## src/rtl/cnn_pkg.sv

```systemverilog
// Shared constants and types for the result write-back path.
package cnn_pkg;

  localparam int unsigned DATA_WIDTH = 16;
  localparam int unsigned AXI_WIDTH  = 32;
  localparam int unsigned STRB_WIDTH = AXI_WIDTH / 8;

  localparam logic [STRB_WIDTH-1:0] STRB_FULL = 4'b1111;
  localparam logic [STRB_WIDTH-1:0] STRB_HALF = 4'b0011;

  typedef struct packed {
    logic [AXI_WIDTH-1:0]  data;
    logic [STRB_WIDTH-1:0] strb;
    logic                  last;
  } pack_word_t;

  typedef enum logic {
    HALF_EMPTY,
    HALF_FULL
  } pack_state_t;

endpackage

```

## src/rtl/sync_fifo.sv

```systemverilog
// Generic synchronous first-word-fall-through FIFO.
// Head word is presented combinationally; outputs read as zero when empty.
module sync_fifo #(
  parameter int unsigned WIDTH = 8,
  parameter int unsigned DEPTH = 8
) (
  input  logic                       clk,
  input  logic                       nrst,
  input  logic                       push,
  input  logic [WIDTH-1:0]           wdata,
  input  logic                       pop,
  output logic [WIDTH-1:0]           rdata,
  output logic                       empty,
  output logic                       full,
  output logic [$clog2(DEPTH+1)-1:0] level
);

  localparam int unsigned AW = $clog2(DEPTH);
  localparam int unsigned LW = $clog2(DEPTH+1);

  logic [WIDTH-1:0] mem [DEPTH];
  logic [AW-1:0]    wr_ptr;
  logic [AW-1:0]    rd_ptr;
  logic [LW-1:0]    count;
  logic             do_push;
  logic             do_pop;

  assign full    = (count == LW'(DEPTH));
  assign empty   = (count == '0);
  assign do_push = push && !full;
  assign do_pop  = pop && !empty;
  assign level   = count;
  assign rdata   = empty ? '0 : mem[rd_ptr];

  // Storage array; contents are only observable through a valid count.
  always_ff @(posedge clk) begin
    if (do_push) begin
      mem[wr_ptr] <= wdata;
    end
  end

  // Pointers wrap naturally at DEPTH (power of two); count tracks occupancy.
  always_ff @(posedge clk or negedge nrst) begin
    if (!nrst) begin
      wr_ptr <= '0;
      rd_ptr <= '0;
      count  <= '0;
    end else begin
      if (do_push) wr_ptr <= wr_ptr + AW'(1);
      if (do_pop)  rd_ptr <= rd_ptr + AW'(1);
      case ({do_push, do_pop})
        2'b10:   count <= count + LW'(1);
        2'b01:   count <= count - LW'(1);
        default: count <= count;
      endcase
    end
  end

endmodule

```

## src/rtl/result_pack_buffer.sv

```systemverilog
// Packs 16-bit PE results pairwise into 32-bit words and queues them for
// the AXI write-data channel. An odd trailing element of a block is
// zero-padded and marked with a half-word strobe.
module result_pack_buffer #(
  parameter int unsigned DATA_WIDTH = 16,
  parameter int unsigned AXI_WIDTH  = 32,
  parameter int unsigned DEPTH      = 8
) (
  input  logic                       clk,
  input  logic                       nrst,
  input  logic                       in_vld,
  input  logic [DATA_WIDTH-1:0]      in_data,
  input  logic                       in_last,
  output logic                       in_rdy,
  output logic                       out_vld,
  output logic [AXI_WIDTH-1:0]       out_data,
  output logic [AXI_WIDTH/8-1:0]     out_strb,
  output logic                       out_last,
  input  logic                       out_rdy,
  output logic [$clog2(DEPTH+1)-1:0] fifo_level
);

  import cnn_pkg::*;

  pack_state_t           state;
  pack_state_t           state_nxt;
  logic [DATA_WIDTH-1:0] staging;
  logic                  ready_q;
  logic                  accept;
  logic                  push;
  pack_word_t            push_word;
  pack_word_t            head_word;
  logic                  fifo_empty;
  logic                  fifo_full;

  // Input readiness uses the current count only; a same-cycle pop is not
  // credited, so a full FIFO costs one extra stall cycle.
  assign in_rdy = ready_q && !fifo_full;
  assign accept = in_vld && in_rdy;

  // Holds in_rdy low through reset and releases it on the first edge after.
  always_ff @(posedge clk or negedge nrst) begin
    if (!nrst) ready_q <= 1'b0;
    else       ready_q <= 1'b1;
  end

  // Packing state register.
  always_ff @(posedge clk or negedge nrst) begin
    if (!nrst) state <= HALF_EMPTY;
    else       state <= state_nxt;
  end

  // Next-state: a lone in_last element closes the block without leaving HALF_EMPTY.
  always_comb begin
    state_nxt = state;
    if (accept) begin
      case (state)
        HALF_EMPTY: state_nxt = in_last ? HALF_EMPTY : HALF_FULL;
        HALF_FULL:  state_nxt = HALF_EMPTY;
        default:    state_nxt = HALF_EMPTY;
      endcase
    end
  end

  // Word formation and push in the cycle the completing element is accepted.
  always_comb begin
    push      = 1'b0;
    push_word = '0;
    if (accept) begin
      case (state)
        HALF_EMPTY: begin
          if (in_last) begin
            push           = 1'b1;
            push_word.data = {{DATA_WIDTH{1'b0}}, in_data};
            push_word.strb = STRB_HALF;
            push_word.last = 1'b1;
          end
        end
        HALF_FULL: begin
          push           = 1'b1;
          push_word.data = {in_data, staging};
          push_word.strb = STRB_FULL;
          push_word.last = in_last;
        end
        default: push = 1'b0;
      endcase
    end
  end

  // Low half-word staging; retained while the FIFO is full or input is idle.
  always_ff @(posedge clk or negedge nrst) begin
    if (!nrst) begin
      staging <= '0;
    end else if (accept && state == HALF_EMPTY) begin
      staging <= in_data;
    end
  end

  sync_fifo #(
    .WIDTH ($bits(pack_word_t)),
    .DEPTH (DEPTH)
  ) u_fifo (
    .clk   (clk),
    .nrst  (nrst),
    .push  (push),
    .wdata (push_word),
    .pop   (out_vld && out_rdy),
    .rdata (head_word),
    .empty (fifo_empty),
    .full  (fifo_full),
    .level (fifo_level)
  );

  assign out_vld  = !fifo_empty;
  assign out_data = head_word.data;
  assign out_strb = head_word.strb;
  assign out_last = head_word.last;

endmodule

```

## config.mk

```make
export PLATFORM = asap7
export DESIGN_NAME = result_pack_buffer
export DESIGN_NICKNAME = d
export VERILOG_FILES = /design/src/rtl/cnn_pkg.sv /design/src/rtl/sync_fifo.sv /design/src/rtl/result_pack_buffer.sv
export SDC_FILE = /design/constraint.sdc
export NUM_CORES = 1
export LEC_CHECK = 0
export BUFFER_PORTS_ARGS = -buffer_cell BUFx2_ASAP7_75t_R
export CELL_PAD_IN_SITES_DETAIL_PLACEMENT = 1
export CELL_PAD_IN_SITES_GLOBAL_PLACEMENT = 1
export CORE_ASPECT_RATIO = 0.9
export CORE_MARGIN = 1
export CORE_UTILIZATION = 55
export CORNER = BC
export CTS_BUF_LIST = BUFx4_ASAP7_75t_R
export CTS_CLUSTER_DIAMETER = 5
export DETAILED_ROUTE_END_ITERATION = 8
export PLACE_DENSITY_LB_ADDON = 0.1
export SLEW_MARGIN = 10
export SYNTH_ARGS = -nofsm -noshare
export SYNTH_HDL_FRONTEND = slang
export SYNTH_SLANG_ARGS = --single-unit
```

## constraint.sdc

```tcl
# times in ps, capacitances in fF
create_clock -name clk -period 670 [get_ports clk]
set_input_delay 0 -clock clk [delete_from_list [all_inputs] [get_ports clk]]
set_output_delay 0 -clock clk [all_outputs]
set_load 1 [all_outputs]
```

==> tab_implementation.tex, run 1 <==
\begin{tabular}{lr}
\hline
Metric & Value \\
\hline
\multicolumn{2}{l}{\textbf{Outcome}} \\
\quad Result of the run & finished with violations \\
\quad Violations in the final reports & slew limit \\
\multicolumn{2}{l}{\textbf{STA}} \\
\quad Worst Tran Pin Value & 324 ps \\
\quad Setup Skew & between 7 and 8 ps \\
\quad Pins Over Slew Limit & 20 \\
\quad Ratio of final minimum period to clock period & 64.7\% \\
\quad Remaining max-slew budget at the tightest pin & -1.32\% \\
\quad Highest attainable clock frequency & approximately 2300 MHz \\
\quad Final critical delay including setup and external delays & roughly 430 ps \\
\quad Final count of hold timing violations & 0 \\
\quad Setup TNS after final layout & 0 ps \\
\quad Setup repair after global routing missed its margin & false \\
\quad Total of endpoints with negative setup slack in the final report & 0 \\
\multicolumn{2}{l}{\textbf{Clocking}} \\
\quad Cts repair resizes & 0 \\
\quad Clock buffer count from CTS & 54 \\
\quad Worst-case clock buffer depth & 3 \\
\quad TritonCTS clock tree & done \\
\quad Worst-path clk slew & 14 ps \\
\quad Clk root buf & BUFx4 \\
\quad Skew-Pair Late Insertion Delay & 77 ps \\
\quad CTS H-Tree Depth & 2 \\
\quad Clock Sinks & 308 \\
\multicolumn{2}{l}{\textbf{Critical path}} \\
\quad Crit-path cells & AND3x1 -> AOI211x1 -> AND5x2 -> BUFx3 -> NOR2x1 -> AO21x1 \\
\quad Data arrival, critical path & 498 ps \\
\quad Critical path type & reg -> reg \\
\quad Cell type of the slowest stage on the worst timing path & AOI211x1 \\
\quad Max Fanout on Critical Path & 39 \\
\quad Worst Setup End Kind & flip-flop \\
\quad Worst path max stage delay & $\sim$100 ps \\
\quad CP startpoint kind & flip-flop \\
\quad Critical path required time & 734 ps \\
\multicolumn{2}{l}{\textbf{Route}} \\
\quad Post-detailed-route via-to-cell ratio & 7.63 \\
\quad Final routed wirelength across all metal layers & a little under 5 mm \\
\quad First DRT Iteration DRCs & around 300 \\
\quad Post-route ant nets & 0 \\
\quad Detailed Routing Iterations Pass 1 & 4 \\
\quad Number of vias in the routed layout & 15107 \\
\quad Total DRC errors in the routed layout & 0 \\
\quad Per-cell routed wire length & around 2.5 µm \\
\multicolumn{2}{l}{\textbf{Floorplanning}} \\
\quad Top-level I/O count & 64 \\
\quad Height of the die & roughly 21 µm \\
\quad Horizontal extent of the die & between 20 and 25 µm \\
\quad Total die area & 468 µm² \\
\quad CORE AREA & 379 µm² \\
\quad Initial core utilization & between 50\% and 60\% \\
\quad Number of cell rows & approximately 70 \\
\multicolumn{2}{l}{\textbf{Synth}} \\
\quad Largest area contributor in the synthesized netlist & DFFHQNx1 \\
\quad Number of standard cells after synthesis & 1680 \\
\quad Warnings from Yosys & 1 \\
\quad Post-synthesis sequential area ratio & between 40\% and 50\% \\
\quad Avg Cell Area, Syn & 0.126 µm² \\
\quad Post-synthesis sequential element count & approximately 300 \\
\quad Area share of the largest cell type after synthesis & 38.5\% \\
\quad Netlist Area Pre-Place & 212 µm² \\
\quad Largest cells by area after synthesis & DFFHQNx1 39\%, NAND2x1 13\%, OA21x2 9.0\% \\
\quad Cell variety after synth & 28 \\
\multicolumn{2}{l}{\textbf{GRT}} \\
\quad GRT Util Overall & 12.7\% \\
\quad GRT M3 Usage & 25.7\% \\
\quad GR Layer Usage M2 & 30.3\% \\
\quad GR Util M4 & 2.87\% \\
\quad Leftover overflow at the end of global routing & 0 \\
\quad First-pass GRT wire length & 7.62 mm \\
\quad Busiest layer in global routing & M2 \\
\quad Largest net degree at the start of global routing & 100 \\
\quad Via count of the first global-routing pass & 14213 \\
\multicolumn{2}{l}{\textbf{Place}} \\
\quad RD Place Congestion & 0.540 \\
\quad I/O Buffers & between 60 and 70 \\
\quad Inst Count DP & 1789 \\
\quad HPWL after detailed placement & 2.73 mm \\
\multicolumn{2}{l}{\textbf{Layout}} \\
\quad Core Util, Final & 60.6\% \\
\quad Ratio of cells with drive above 1 in the final layout & 34.7\% \\
\quad Most frequent cells in the layout & 317 x NAND2x1, 280 x DFFHQNx1, 187 x OA21x2, 166 x BUFx2, 154 x INVx1 \\
\quad Antenna cell count & 0 \\
\quad Leading cell type in the layout, fill and taps excluded & NAND2x1 \\
\quad Area growth from synthesis to layout & 8.41\% \\
\quad Final Net Count & 1834 \\
\quad Final non-filler cell total & 1979 \\
\multicolumn{2}{l}{\textbf{Power and ir drop}} \\
\quad Power per cell area & around 18000 mW/mm² \\
\quad Max VDD drop & roughly 0.0044 V \\
\quad Total power draw & approximately 4100 µW \\
\quad Leakage Power & 0.137 µW \\
\multicolumn{2}{l}{\textbf{Run}} \\
\quad Number of max-capacitance violations reported & 0 \\
\multicolumn{2}{l}{\textbf{Min path}} \\
\quad Min-Delay Path Class & in -> reg \\
\hline
\end{tabular}
-- area by class of cell --
type                       count  area, µm²
tie                           29       1.27
multi-input combinational   1082        103
clock inverter                 8      0.452
fill                        2817        149
sequential                   308       92.3
timing repair buffer         183       13.7
inverter                     154       6.75
tap                          136       3.97
clock buffer                  79       8.06
-- stage by stage --
| step | worst slack (ps) | cell area, µm² | hold slack [ps] |
|---|---|---|---|
| floorplan | 446 | 213 | -16.9 |
| finish | 237 | 230 | 5.10 |
| CTS | 263 | 230 | 0.0905 |
| global route | 231 | 230 | 0.888 |
| global placement | 273 | 214 | 16.0 |
| detailed placement | 267 | 214 | 16.8 |
-- synthesized netlist by cell type --
cell type    number
INVx1           153
XNOR2x2           7
NOR2x1          139
NOR3x1            1
FAx1              1
BUFx2           122
AO21x1          122
AOI21x1           1
AND4x1            2
OA211x2         140
INVx2             1
BUFx3            13
OA21x2          187
NAND2x1         317
AND2x2           20
OR2x2             5
AO32x1            1
OR3x1            72
OR5x1             4
AND3x1           55
XOR2x2            1
DFFHQNx1        280
AND5x1            2
TIEHIx1           1
AO211x2           1
OR4x1             3
DFFASRHQNx1      28
AOI211x1          1
-- routing by layer --
metal  vias up  wire [µm]
M7           -          0
M2        8386       1890
M4         146        491
M5           0        142
M6           0          0
M3         810       2440
M1        5765          -
-- final timing paths --
kind	startpoint	end	slack, ps	depth (start not counted)
max	u_fifo.level[0]	u_fifo.mem[2][4]	237	6
min	in_data[8]	staging[8]	5	7
max reg2reg	u_fifo.level[0]	u_fifo.mem[2][4]	237	6
min reg2reg	u_fifo.mem[7][2]	u_fifo.mem[7][2]	35	1
max in group asynchronous	nrst	staging[12]	633	7
min in group asynchronous	nrst	u_fifo.level[2]	7	7
-- kinds of logic (layout without fill, tap and decap cells) --
kind of cell	Yosys count	after routing	synth area share [%]
XOR/XNOR	8	8	0.606
flip-flops	308	308	43.5
AND/OR/NAND/NOR	620	620	25.8
adder cells (fa/ha/maj)	1	1	0.0963
buffers and inverters	289	424	7.92
AO/OA/AOI/OAI	453	453	22.1
other	1	29	0.0206
-- worst max-delay path, delay by kind of cell, from the launching register on --
kind	cells	cell delay, ps
compound gates	2	118
buf+inv	1	50
simple gates	3	145
flops	1	56
-- power by group --
part | total [µW] | internal [µW] | switching, µW
logic | 1900 | 1100 | 802
clock network | 536 | 281 | 255
registers | 1640 | 1340 | 294
total | 4080 | 2730 | 1350
-- repair_timing --
item / in CTS / in global routing
setup endpoints to repair: 0 / 0
setup buffers: 0 / 0
endpoints found under the hold margin: 316 / 1
hold buffers: 102 / 1
-- flip-flops by register name, indices dropped and copies added (netlist names) --
signal,cells
u_fifo.rd_ptr,3
u_fifo.wr_ptr,3
u_fifo.mem,280
state,1
ready_q,1
u_fifo.level,4
staging,16
No activity file was read; power rests on OpenSTA's default activity.
==> inputs of run 2 (changes only) <==
--- a/config.mk
+++ b/config.mk
@@ -5,12 +5,13 @@
 export SDC_FILE = /design/constraint.sdc
 export NUM_CORES = 1
 export LEC_CHECK = 0
+export ABC_AREA = 1
 export BUFFER_PORTS_ARGS = -buffer_cell BUFx2_ASAP7_75t_R
 export CELL_PAD_IN_SITES_DETAIL_PLACEMENT = 1
 export CELL_PAD_IN_SITES_GLOBAL_PLACEMENT = 1
 export CORE_ASPECT_RATIO = 0.9
 export CORE_MARGIN = 1
-export CORE_UTILIZATION = 55
+export CORE_UTILIZATION = 51
 export CORNER = BC
 export CTS_BUF_LIST = BUFx4_ASAP7_75t_R
 export CTS_CLUSTER_DIAMETER = 5
==> constraint.sdc (replaced) <==
# times in ps, capacitances in fF
create_clock -name clk -period 420 [get_ports clk]
set_input_delay 0 -clock clk [delete_from_list [all_inputs] [get_ports clk]]
set_output_delay 0 -clock clk [all_outputs]
set_load 1 [all_outputs]
==> run 2 against run 1 <==
The run now ends clean. Total power grew 58%. Clock skew fell by 1.7 ps. Routed wire length up 26%. Via count grew 17%. Non-clock buffer count rose by 33. First-iteration DRC count shrank 18%. Cell count increased by 20%. Design area rose by 14%. Die area up 20%. Register-to-register slack worse by 160 ps. Synthesized cell count rose by 21%. Critical path type is now reg -> out. Critical endpoint is now out_data[20].
==> tab_implementation.tex, run 2 <==
\begin{tabular}{lr}
\hline
Metric & Value \\
\hline
\multicolumn{2}{l}{\textbf{GRT}} \\
\quad First-pass GRT wire length & 9.42 mm (+24\%) \\
\quad Largest net degree at the start of global routing & 77 (-23\%) \\
\quad Leftover overflow at the end of global routing & 0 (unchanged) \\
\quad GRT Util Overall & 13.5\% (+0.76 points) \\
\quad Via count of the first global-routing pass & 17005 (+20\%) \\
\multicolumn{2}{l}{\textbf{Layout}} \\
\quad Post-route design area & 261 µm² (+14\%) \\
\quad Final Net Count & 2208 (+20\%) \\
\quad Area growth from synthesis to layout & 8.77\% \\
\quad Ratio of cells with drive above 1 in the final layout & 18.9\% (-16 points) \\
\quad Most frequent cells in the layout & 486 x NOR2x1, 339 x INVx1, 280 x DFFHQNx1, 227 x AO21x1, 207 x AOI21x1 \\
\quad Leading cell type in the layout, fill and taps excluded & NOR2x1 \\
\quad Max reg flops & 280 (unchanged) \\
\quad Antenna cell count & 0 (unchanged) \\
\quad Register bank with the most flops & u\_fifo.mem \\
\quad Number of fill cells & 3511 (+25\%) \\
\multicolumn{2}{l}{\textbf{Critical path}} \\
\quad Data arrival, critical path & 346 ps (-151 ps) \\
\quad Critical path required time & 420 ps (-314 ps) \\
\quad CP startpoint kind & flip-flop \\
\quad Max Fanout on Critical Path & 46 (+18\%) \\
\quad Critical path type & reg -> out \\
\quad Worst Setup End Kind & output port \\
\multicolumn{2}{l}{\textbf{Route}} \\
\quad Post-detailed-route via-to-cell ratio & 7.44 (-2.6\%) \\
\quad Total DRC errors in the routed layout & 0 (unchanged) \\
\quad Per-cell routed wire length & 2.65 µm (+5.5\%) \\
\quad Detailed Routing Iterations Pass 1 & 4 (unchanged) \\
\quad First DRT Iteration DRCs & 247 (-18\%) \\
\quad Wire length on M2 & 2.32 mm (+23\%) \\
\quad M3 WL & 3.24 mm (+33\%) \\
\quad Final routed wirelength across all metal layers & 6.28 mm (+26\%) \\
\quad Post-route ant nets & 0 (unchanged) \\
\quad Number of vias in the routed layout & 17642 (+17\%) \\
\quad M4 wire length & 554 µm (+13\%) \\
\multicolumn{2}{l}{\textbf{Clocking}} \\
\quad Worst-path clk slew & 15 ps (about the same) \\
\quad Clock Sinks & 308 (unchanged) \\
\quad Worst-case clock buffer depth & 3 (unchanged) \\
\quad CTS H-Tree Depth & 2 (unchanged) \\
\quad Setup Fix Bufs, Post-CTS & 0 (unchanged) \\
\quad Clk root buf & BUFx4 \\
\quad Cts repair resizes & 0 (unchanged) \\
\quad Clock buffer count from CTS & 57 (+5.6\%) \\
\quad TritonCTS clock tree & done \\
\quad Skew-Pair Late Insertion Delay & 79 ps (about the same) \\
\quad Hold Buf Count CTS & 118 (+16\%) \\
\multicolumn{2}{l}{\textbf{Synth}} \\
\quad Largest area contributor in the synthesized netlist & DFFHQNx1 \\
\quad Area share of the largest cell type after synthesis & 34.0\% (-4.5 points) \\
\quad Netlist Area Pre-Place & 240 µm² (+13\%) \\
\quad Number of standard cells after synthesis & 2025 (+21\%) \\
\quad Post-synthesis sequential element count & 308 (unchanged) \\
\quad Top-count cell post-synth & NOR2x1 \\
\quad Cell variety after synth & 26 (-7.1\%) \\
\quad Warnings from Yosys & 1 (unchanged) \\
\quad Synth Flop Type & DFFHQNx1 \\
\quad Avg Cell Area, Syn & 0.119 µm² (-5.9\%) \\
\quad Top cells by count, synth & 490 x NOR2x1, 340 x INVx1, 280 x DFFHQNx1, 227 x AO21x1, 207 x AOI21x1 \\
\quad Largest cells by area after synthesis & DFFHQNx1 34\%, NOR2x1 18\%, AOI21x1 10\% \\
\quad Post-synthesis sequential area ratio & 38.4\% (-5.1 points) \\
\quad Async set-reset flop share out of synthesis & 9.09\% (unchanged) \\
\multicolumn{2}{l}{\textbf{STA}} \\
\quad Setup Skew & 5.74 ps (-1.66 ps) \\
\quad Remaining max-slew budget at the tightest pin & 47.9\% (+49 points) \\
\quad Highest attainable clock frequency & between 2000 and 3000 MHz \\
\quad Total of endpoints with negative setup slack in the final report & 0 (unchanged) \\
\quad Worst Tran Pin Value & 167 ps (-158 ps) \\
\quad Ratio of final minimum period to clock period & between 80 and 90\% \\
\quad WHS & 3.87 ps (-1.23 ps) \\
\quad Final critical delay including setup and external delays & 346 ps \\
\quad Setup repair after global routing missed its margin & false \\
\quad Pins Over Slew Limit & 0 (-100\%) \\
\quad Final count of hold timing violations & 0 (unchanged) \\
\quad Setup TNS after final layout & 0 ps (unchanged) \\
\multicolumn{2}{l}{\textbf{Min path}} \\
\quad Min-Delay Path Class & in -> async \\
\multicolumn{2}{l}{\textbf{Floorplanning}} \\
\quad Number of cell rows & 75 (+10\%) \\
\quad Height of the die & 22.6 µm (+9.5\%) \\
\quad Initial core utilization & 51.9\% (-4.0 points) \\
\quad Total die area & 562 µm² (+20\%) \\
\quad Horizontal extent of the die & 24.9 µm (+9.6\%) \\
\quad Top-level I/O count & 64 (unchanged) \\
\quad CORE AREA & 463 µm² (+22\%) \\
\multicolumn{2}{l}{\textbf{Power and ir drop}} \\
\quad Share of power burned in the clock network & 13.8\% (+0.7 points) \\
\quad Switching share of power & 40.8\% (+7.7 points) \\
\quad Reg power frac & 35.7\% (-4.5 points) \\
\quad Max VDD drop & 0.0107 V (+140\%) \\
\quad Leakage Power & 0.140 µW (+2.4\%) \\
\quad Internal power of the cells & 3820 µW (+40\%) \\
\quad Power per cell area & 24700 mW/mm² (+39\%) \\
\quad Net switching power figure & 2630 µW (+95\%) \\
\quad Relative contribution of combinational cells to total power & 50.5\% (+3.8 points) \\
\multicolumn{2}{l}{\textbf{Place}} \\
\quad HPWL after detailed placement & 3.65 mm (+34\%) \\
\quad DP Area & 244 µm² (+14\%) \\
\quad I/O Buffers & 63 (unchanged) \\
\quad RD Place Congestion & 0.556 (+2.9\%) \\
\multicolumn{2}{l}{\textbf{Run}} \\
\quad Number of max-capacitance violations reported & 0 (unchanged) \\
\multicolumn{2}{l}{\textbf{Outcome}} \\
\quad Result of the run & finished, final reports clean \\
\hline
\end{tabular}
[run 2: metrics by stage]
step	worst slack (ps)	instances	utilization, %	total power (µW)
3_3_place_gp	87.9	2159	52.7	5490
4_1_cts	74.8	2372	56.5	6460
3_5_place_dp	83.0	2159	52.7	5530
5_1_grt	57.6	2372	56.5	6690
6_report	73.6	2372	56.5	6460
2_1_floorplan	187	2053	-	5010
[run 2: final cells by class]
type | count | area (µm²) | share of cell area, %
multi-input cells | 1222 | 122 | 46.6
inverters | 352 | 15.6 | 5.97
tie cells | 29 | 1.27 | 0.486
repair buffers | 216 | 17.0 | 6.51
well taps | 150 | 4.37 | 1.67
flip-flops and latches | 308 | 92.3 | 35.3
clock buffers | 79 | 8.06 | 3.09
clock inverters | 16 | 0.948 | 0.363
[run 2: layer usage]
layer / part of all wire [%] / vias to the layer above / global-route usage [%]
M1: - / 6638 / -
M2: 37 / 9988 / 30.3
M3: 52 / 867 / 29.6
M4: 8.8 / 149 / 2.35
M5: 2.6 / 0 / 2.80
M6: 0 / 0 / 0
M7: 0 / - / 0
[run 2: critical path, stage by stage (launching register included)]
cell and delay (ps):
DFFASRHQNx1 63, INVx2 73, BUFx3 40, AO21x1 16, AO21x1 12, AND4x1 24
NOR2x1 10, BUFx2 15
[run 2: power by group through the flow]
| stage | clock, µW | sequential (µW) | combinational [µW] |
|---|---|---|---|
| floorplan | 0 | 2310 | 2700 |
| global placement | 0 | 2340 | 3150 |
| detailed placement | 0 | 2350 | 3190 |
| CTS | 890 | 2310 | 3260 |
| global route | 936 | 2330 | 3420 |
| finish | 890 | 2310 | 3260 |
[run 2: path summary, 6_finish.rpt]
kind	slack, ps	cells past startpoint	end	from
setup / recovery	74	7	out_data[20]	u_fifo.rd_ptr[1]
hold / removal	4	7	staging[8]	nrst
setup reg to reg	75	9	u_fifo.mem[0][33]	u_fifo.level[1]
hold reg to reg	34	1	u_fifo.mem[1][2]	u_fifo.mem[1][2]
max in group asynchronous	383	7	u_fifo.level[0]	nrst
min in group clk	7	7	u_fifo.mem[2][28]	in_data[7]
[run 2: kinds of logic after synthesis]
kind of cell               after synthesis  share of synthesized area (%)
xor gates and xnor gates                 9                          0.601
other                                    1                         0.0182
and+or+nand+nor                        662                           24.5
buffers and inverters                  494                           11.0
DFF                                    308                           38.4
adders and majority gates                1                         0.0850
AOI/OAI and AO/OA                      550                           25.4
==> inputs of run 3 (changes only) <==
==> constraint.sdc (replaced) <==
# times in ps, capacitances in fF
create_clock -name clk -period 350 [get_ports clk]
set_input_delay 0 -clock clk [delete_from_list [all_inputs] [get_ports clk]]
set_output_delay 0 -clock clk [all_outputs]
set_load 1 [all_outputs]
==> run 3 against run 2 <==
Worst setup slack got worse by 46 ps. Via count barely moved. Critical path depth did not move. Design area rose by 0.50%. Sequential power rose by 20%. Hold slack improved by 0.87 ps.
==> tab_implementation.tex, run 3 (synthesis gave the netlist of run 2 again) <==
\begin{tabular}{lr}
\hline
Metric & Value \\
\hline
\multicolumn{2}{l}{\textbf{Power and ir drop}} \\
\quad Max VDD drop & 0.0119 V (+12\%) \\
\quad Share of power burned in the clock network & 14.1\% (+0.3 points) \\
\quad Leakage Power & 0.142 µW (+1.5\%) \\
\quad Net switching power figure & 3150 µW (+19\%) \\
\quad Relative contribution of combinational cells to total power & 50.2\% (-0.3 points) \\
\quad Switching share of power & 40.5\% (-0.27 points) \\
\quad Internal power of the cells & 4620 µW (+21\%) \\
\quad Reg power frac & 35.7\% (about the same) \\
\quad Power per cell area & 29600 mW/mm² (+20\%) \\
\multicolumn{2}{l}{\textbf{STA}} \\
\quad Setup TNS after final layout & 0 ps (unchanged) \\
\quad Final count of hold timing violations & 0 (unchanged) \\
\quad Setup Skew & 7.09 ps (+1.35 ps) \\
\quad Ratio of final minimum period to clock period & 92.1\% \\
\quad Highest attainable clock frequency & 3100 MHz \\
\quad Remaining max-slew budget at the tightest pin & 43.7\% (-4.2 points) \\
\quad Final critical delay including setup and external delays & 322 ps \\
\quad Worst Tran Pin Value & 180 ps (+13.4 ps) \\
\quad Pins Over Slew Limit & 0 (unchanged) \\
\quad Setup repair after global routing missed its margin & false \\
\quad Total of endpoints with negative setup slack in the final report & 0 (unchanged) \\
\multicolumn{2}{l}{\textbf{Layout}} \\
\quad Ratio of cells with drive above 1 in the final layout & 19.2\% (+0.26 points) \\
\quad Antenna cell count & 0 (unchanged) \\
\quad Number of fill cells & 3507 (-0.11\%) \\
\quad Area growth from synthesis to layout & 9.31\% \\
\quad Final Net Count & 2213 (+0.23\%) \\
\quad Core Util, Final & 56.8\% (+0.28 points) \\
\quad Max reg flops & 280 (unchanged) \\
\quad Register bank with the most flops & u\_fifo.mem \\
\quad Leading cell type in the layout, fill and taps excluded & NOR2x1 \\
\quad Most frequent cells in the layout & 486 x NOR2x1, 338 x INVx1, 280 x DFFHQNx1, 227 x AO21x1, 207 x AOI21x1 \\
\multicolumn{2}{l}{\textbf{Critical path}} \\
\quad Critical path type & reg -> out \\
\quad Worst Setup End Kind & output port \\
\quad Critical path buffer and inverter count & 3 (unchanged) \\
\quad Max Fanout on Critical Path & 37 (-20\%) \\
\quad Cell type of the slowest stage on the worst timing path & DFFASRHQNx1 \\
\quad Critical path required time & 350 ps (-70 ps) \\
\quad FF-to-FF setup slack & 66 ps (-9 ps) \\
\quad Data arrival, critical path & 322 ps (-24 ps) \\
\quad Crit-path cells & NOR2x2 -> BUFx6f -> AO221x1 -> INVx1 -> AO21x1 -> NOR2x1 -> BUFx2 \\
\quad R2R cell count & 8 (-1) \\
\quad Crit path max-delay family & buffers and inverters \\
\quad Worst path max stage delay & 64 ps (-8 ps) \\
\quad Worst r2r dst & u\_fifo.mem[0][26] \\
\quad Launch point of the worst reg-to-reg path & u\_fifo.level[1] \\
\quad CP startpoint kind & flip-flop \\
\multicolumn{2}{l}{\textbf{Floorplanning}} \\
\quad Top-level I/O count & 64 (unchanged) \\
\quad Horizontal extent of the die & 24.9 µm (unchanged) \\
\quad Number of cell rows & 75 (unchanged) \\
\quad Total die area & 562 µm² (unchanged) \\
\quad Height of the die & 22.6 µm (unchanged) \\
\quad CORE AREA & 463 µm² (unchanged) \\
\quad Initial core utilization & 51.9\% (unchanged) \\
\multicolumn{2}{l}{\textbf{Route}} \\
\quad Post-detailed-route via-to-cell ratio & 7.41 (-0.32\%) \\
\quad Detailed Routing Iterations Pass 1 & 4 (unchanged) \\
\quad Final routed wirelength across all metal layers & 6.19 mm (-1.4\%) \\
\quad Per-cell routed wire length & 2.60 µm (-1.6\%) \\
\quad Total DRC errors in the routed layout & 0 (unchanged) \\
\quad Post-route ant nets & 0 (unchanged) \\
\quad First DRT Iteration DRCs & 248 (+0.40\%) \\
\quad Number of vias in the routed layout & 17630 (-0.068\%) \\
\multicolumn{2}{l}{\textbf{Place}} \\
\quad I/O Buffers & 63 (unchanged) \\
\quad HPWL after detailed placement & 3.57 mm (-2.1\%) \\
\quad RD Place Congestion & 0.547 (-1.5\%) \\
\multicolumn{2}{l}{\textbf{Clocking}} \\
\quad Hold Buf Count CTS & 115 (-2.5\%) \\
\quad Clock buffer count from CTS & 56 (-1.8\%) \\
\quad CTS H-Tree Depth & 2 (unchanged) \\
\quad Worst-path clk slew & 15 ps (about the same) \\
\quad Cts repair resizes & 0 (unchanged) \\
\quad Clk root buf & BUFx4 \\
\quad Setup Fix Bufs, Post-CTS & 0 (unchanged) \\
\quad Clock Sinks & 308 (unchanged) \\
\quad TritonCTS clock tree & done \\
\quad Skew-Pair Late Insertion Delay & 79 ps (about the same) \\
\quad Worst-case clock buffer depth & 3 (unchanged) \\
\multicolumn{2}{l}{\textbf{GRT}} \\
\quad Leftover overflow at the end of global routing & 0 (unchanged) \\
\quad Via count of the first global-routing pass & 16762 (-1.4\%) \\
\quad GRT Util Overall & 13.3\% (-0.13 points) \\
\quad First-pass GRT wire length & 9.33 mm (-0.98\%) \\
\quad Largest net degree at the start of global routing & 102 (+32\%) \\
\multicolumn{2}{l}{\textbf{Run}} \\
\quad Number of max-capacitance violations reported & 0 (unchanged) \\
\multicolumn{2}{l}{\textbf{Min path}} \\
\quad Min-Delay Path Class & in -> async \\
\multicolumn{2}{l}{\textbf{Outcome}} \\
\quad Result of the run & finished, final reports clean \\
\hline
\end{tabular}
run 3: cell types whose count changed in the layout (fill, tap and decap cells not counted):
cell | before | now
BUFx6f | 13 | 15
INVx2 | 27 | 22
INVx1 | 339 | 338
BUFx2 | 181 | 178
BUFx24 | 0 | 1
BUFx3 | 22 | 28
BUFx4 | 79 | 85
run 3: power groups by stage:
stage	registers [µW]	clock network [µW]	logic, µW
floorplan	2770	0	3240
global placement	2810	0	3780
detailed placement	2820	0	3820
CTS	2770	1100	3900
global route	2800	1150	4090
finish	2770	1090	3900
run 3: worst max path at each step:
stage	depth (start not counted)	endpoint	from	slack, ps
after global routing	7	out_data[17]	u_fifo.rd_ptr[1]	13
after CTS	7	out_data[17]	u_fifo.rd_ptr[1]	27
final	7	out_data[17]	u_fifo.rd_ptr[1]	28
after detailed placement	8	u_fifo.wr_ptr[2]	u_fifo.level[1]	85
after global placement	9	u_fifo.mem[2][20]	u_fifo.level[2]	88
after floorplan	10	u_fifo.level[2]	u_fifo.level[1]	117
run 3: layer usage:
layer	vias to the layer above	global-route usage, %	routed length, µm
M6	0	0	0
M2	9897	31.0	2350
M1	6649	-	-
M4	147	2.42	590
M7	-	0	0
M3	931	28.5	3100
M5	6	2.65	155
run 3: layout make-up:
class | count | area, µm² | share of cell area, %
clock buffers | 85 | 8.68 | 3.30
clock inverters | 10 | 0.612 | 0.233
inverters | 352 | 15.6 | 5.94
multi-input cells | 1222 | 122 | 46.4
flip-flops and latches | 308 | 92.3 | 35.1
well taps | 150 | 4.37 | 1.67
tie cells | 29 | 1.27 | 0.483
repair buffers | 222 | 18.1 | 6.88
run 3: worst reg2reg max path: cells and delay by family (launching register included):
kind / cells / stage delay (ps)
buf+inv: 1 / 46
flops: 1 / 52
simple gates: 5 / 96
compound gates: 2 / 84
run 3: stage by stage:
stage | total power [µW] | hold WS (ps) | setup WS (ps) | cells | area (µm²)
2_1_floorplan | 6010 | -16.9 | 117 | 2053 | 241
4_1_cts | 7760 | 0.379 | 26.5 | 2378 | 263
3_3_place_gp | 6590 | 18.2 | 88.1 | 2168 | 245
5_1_grt | 8040 | 2.17 | 13.5 | 2378 | 263
3_5_place_dp | 6630 | 18.3 | 85.2 | 2168 | 245
6_report | 7760 | 4.74 | 27.6 | 2378 | 263
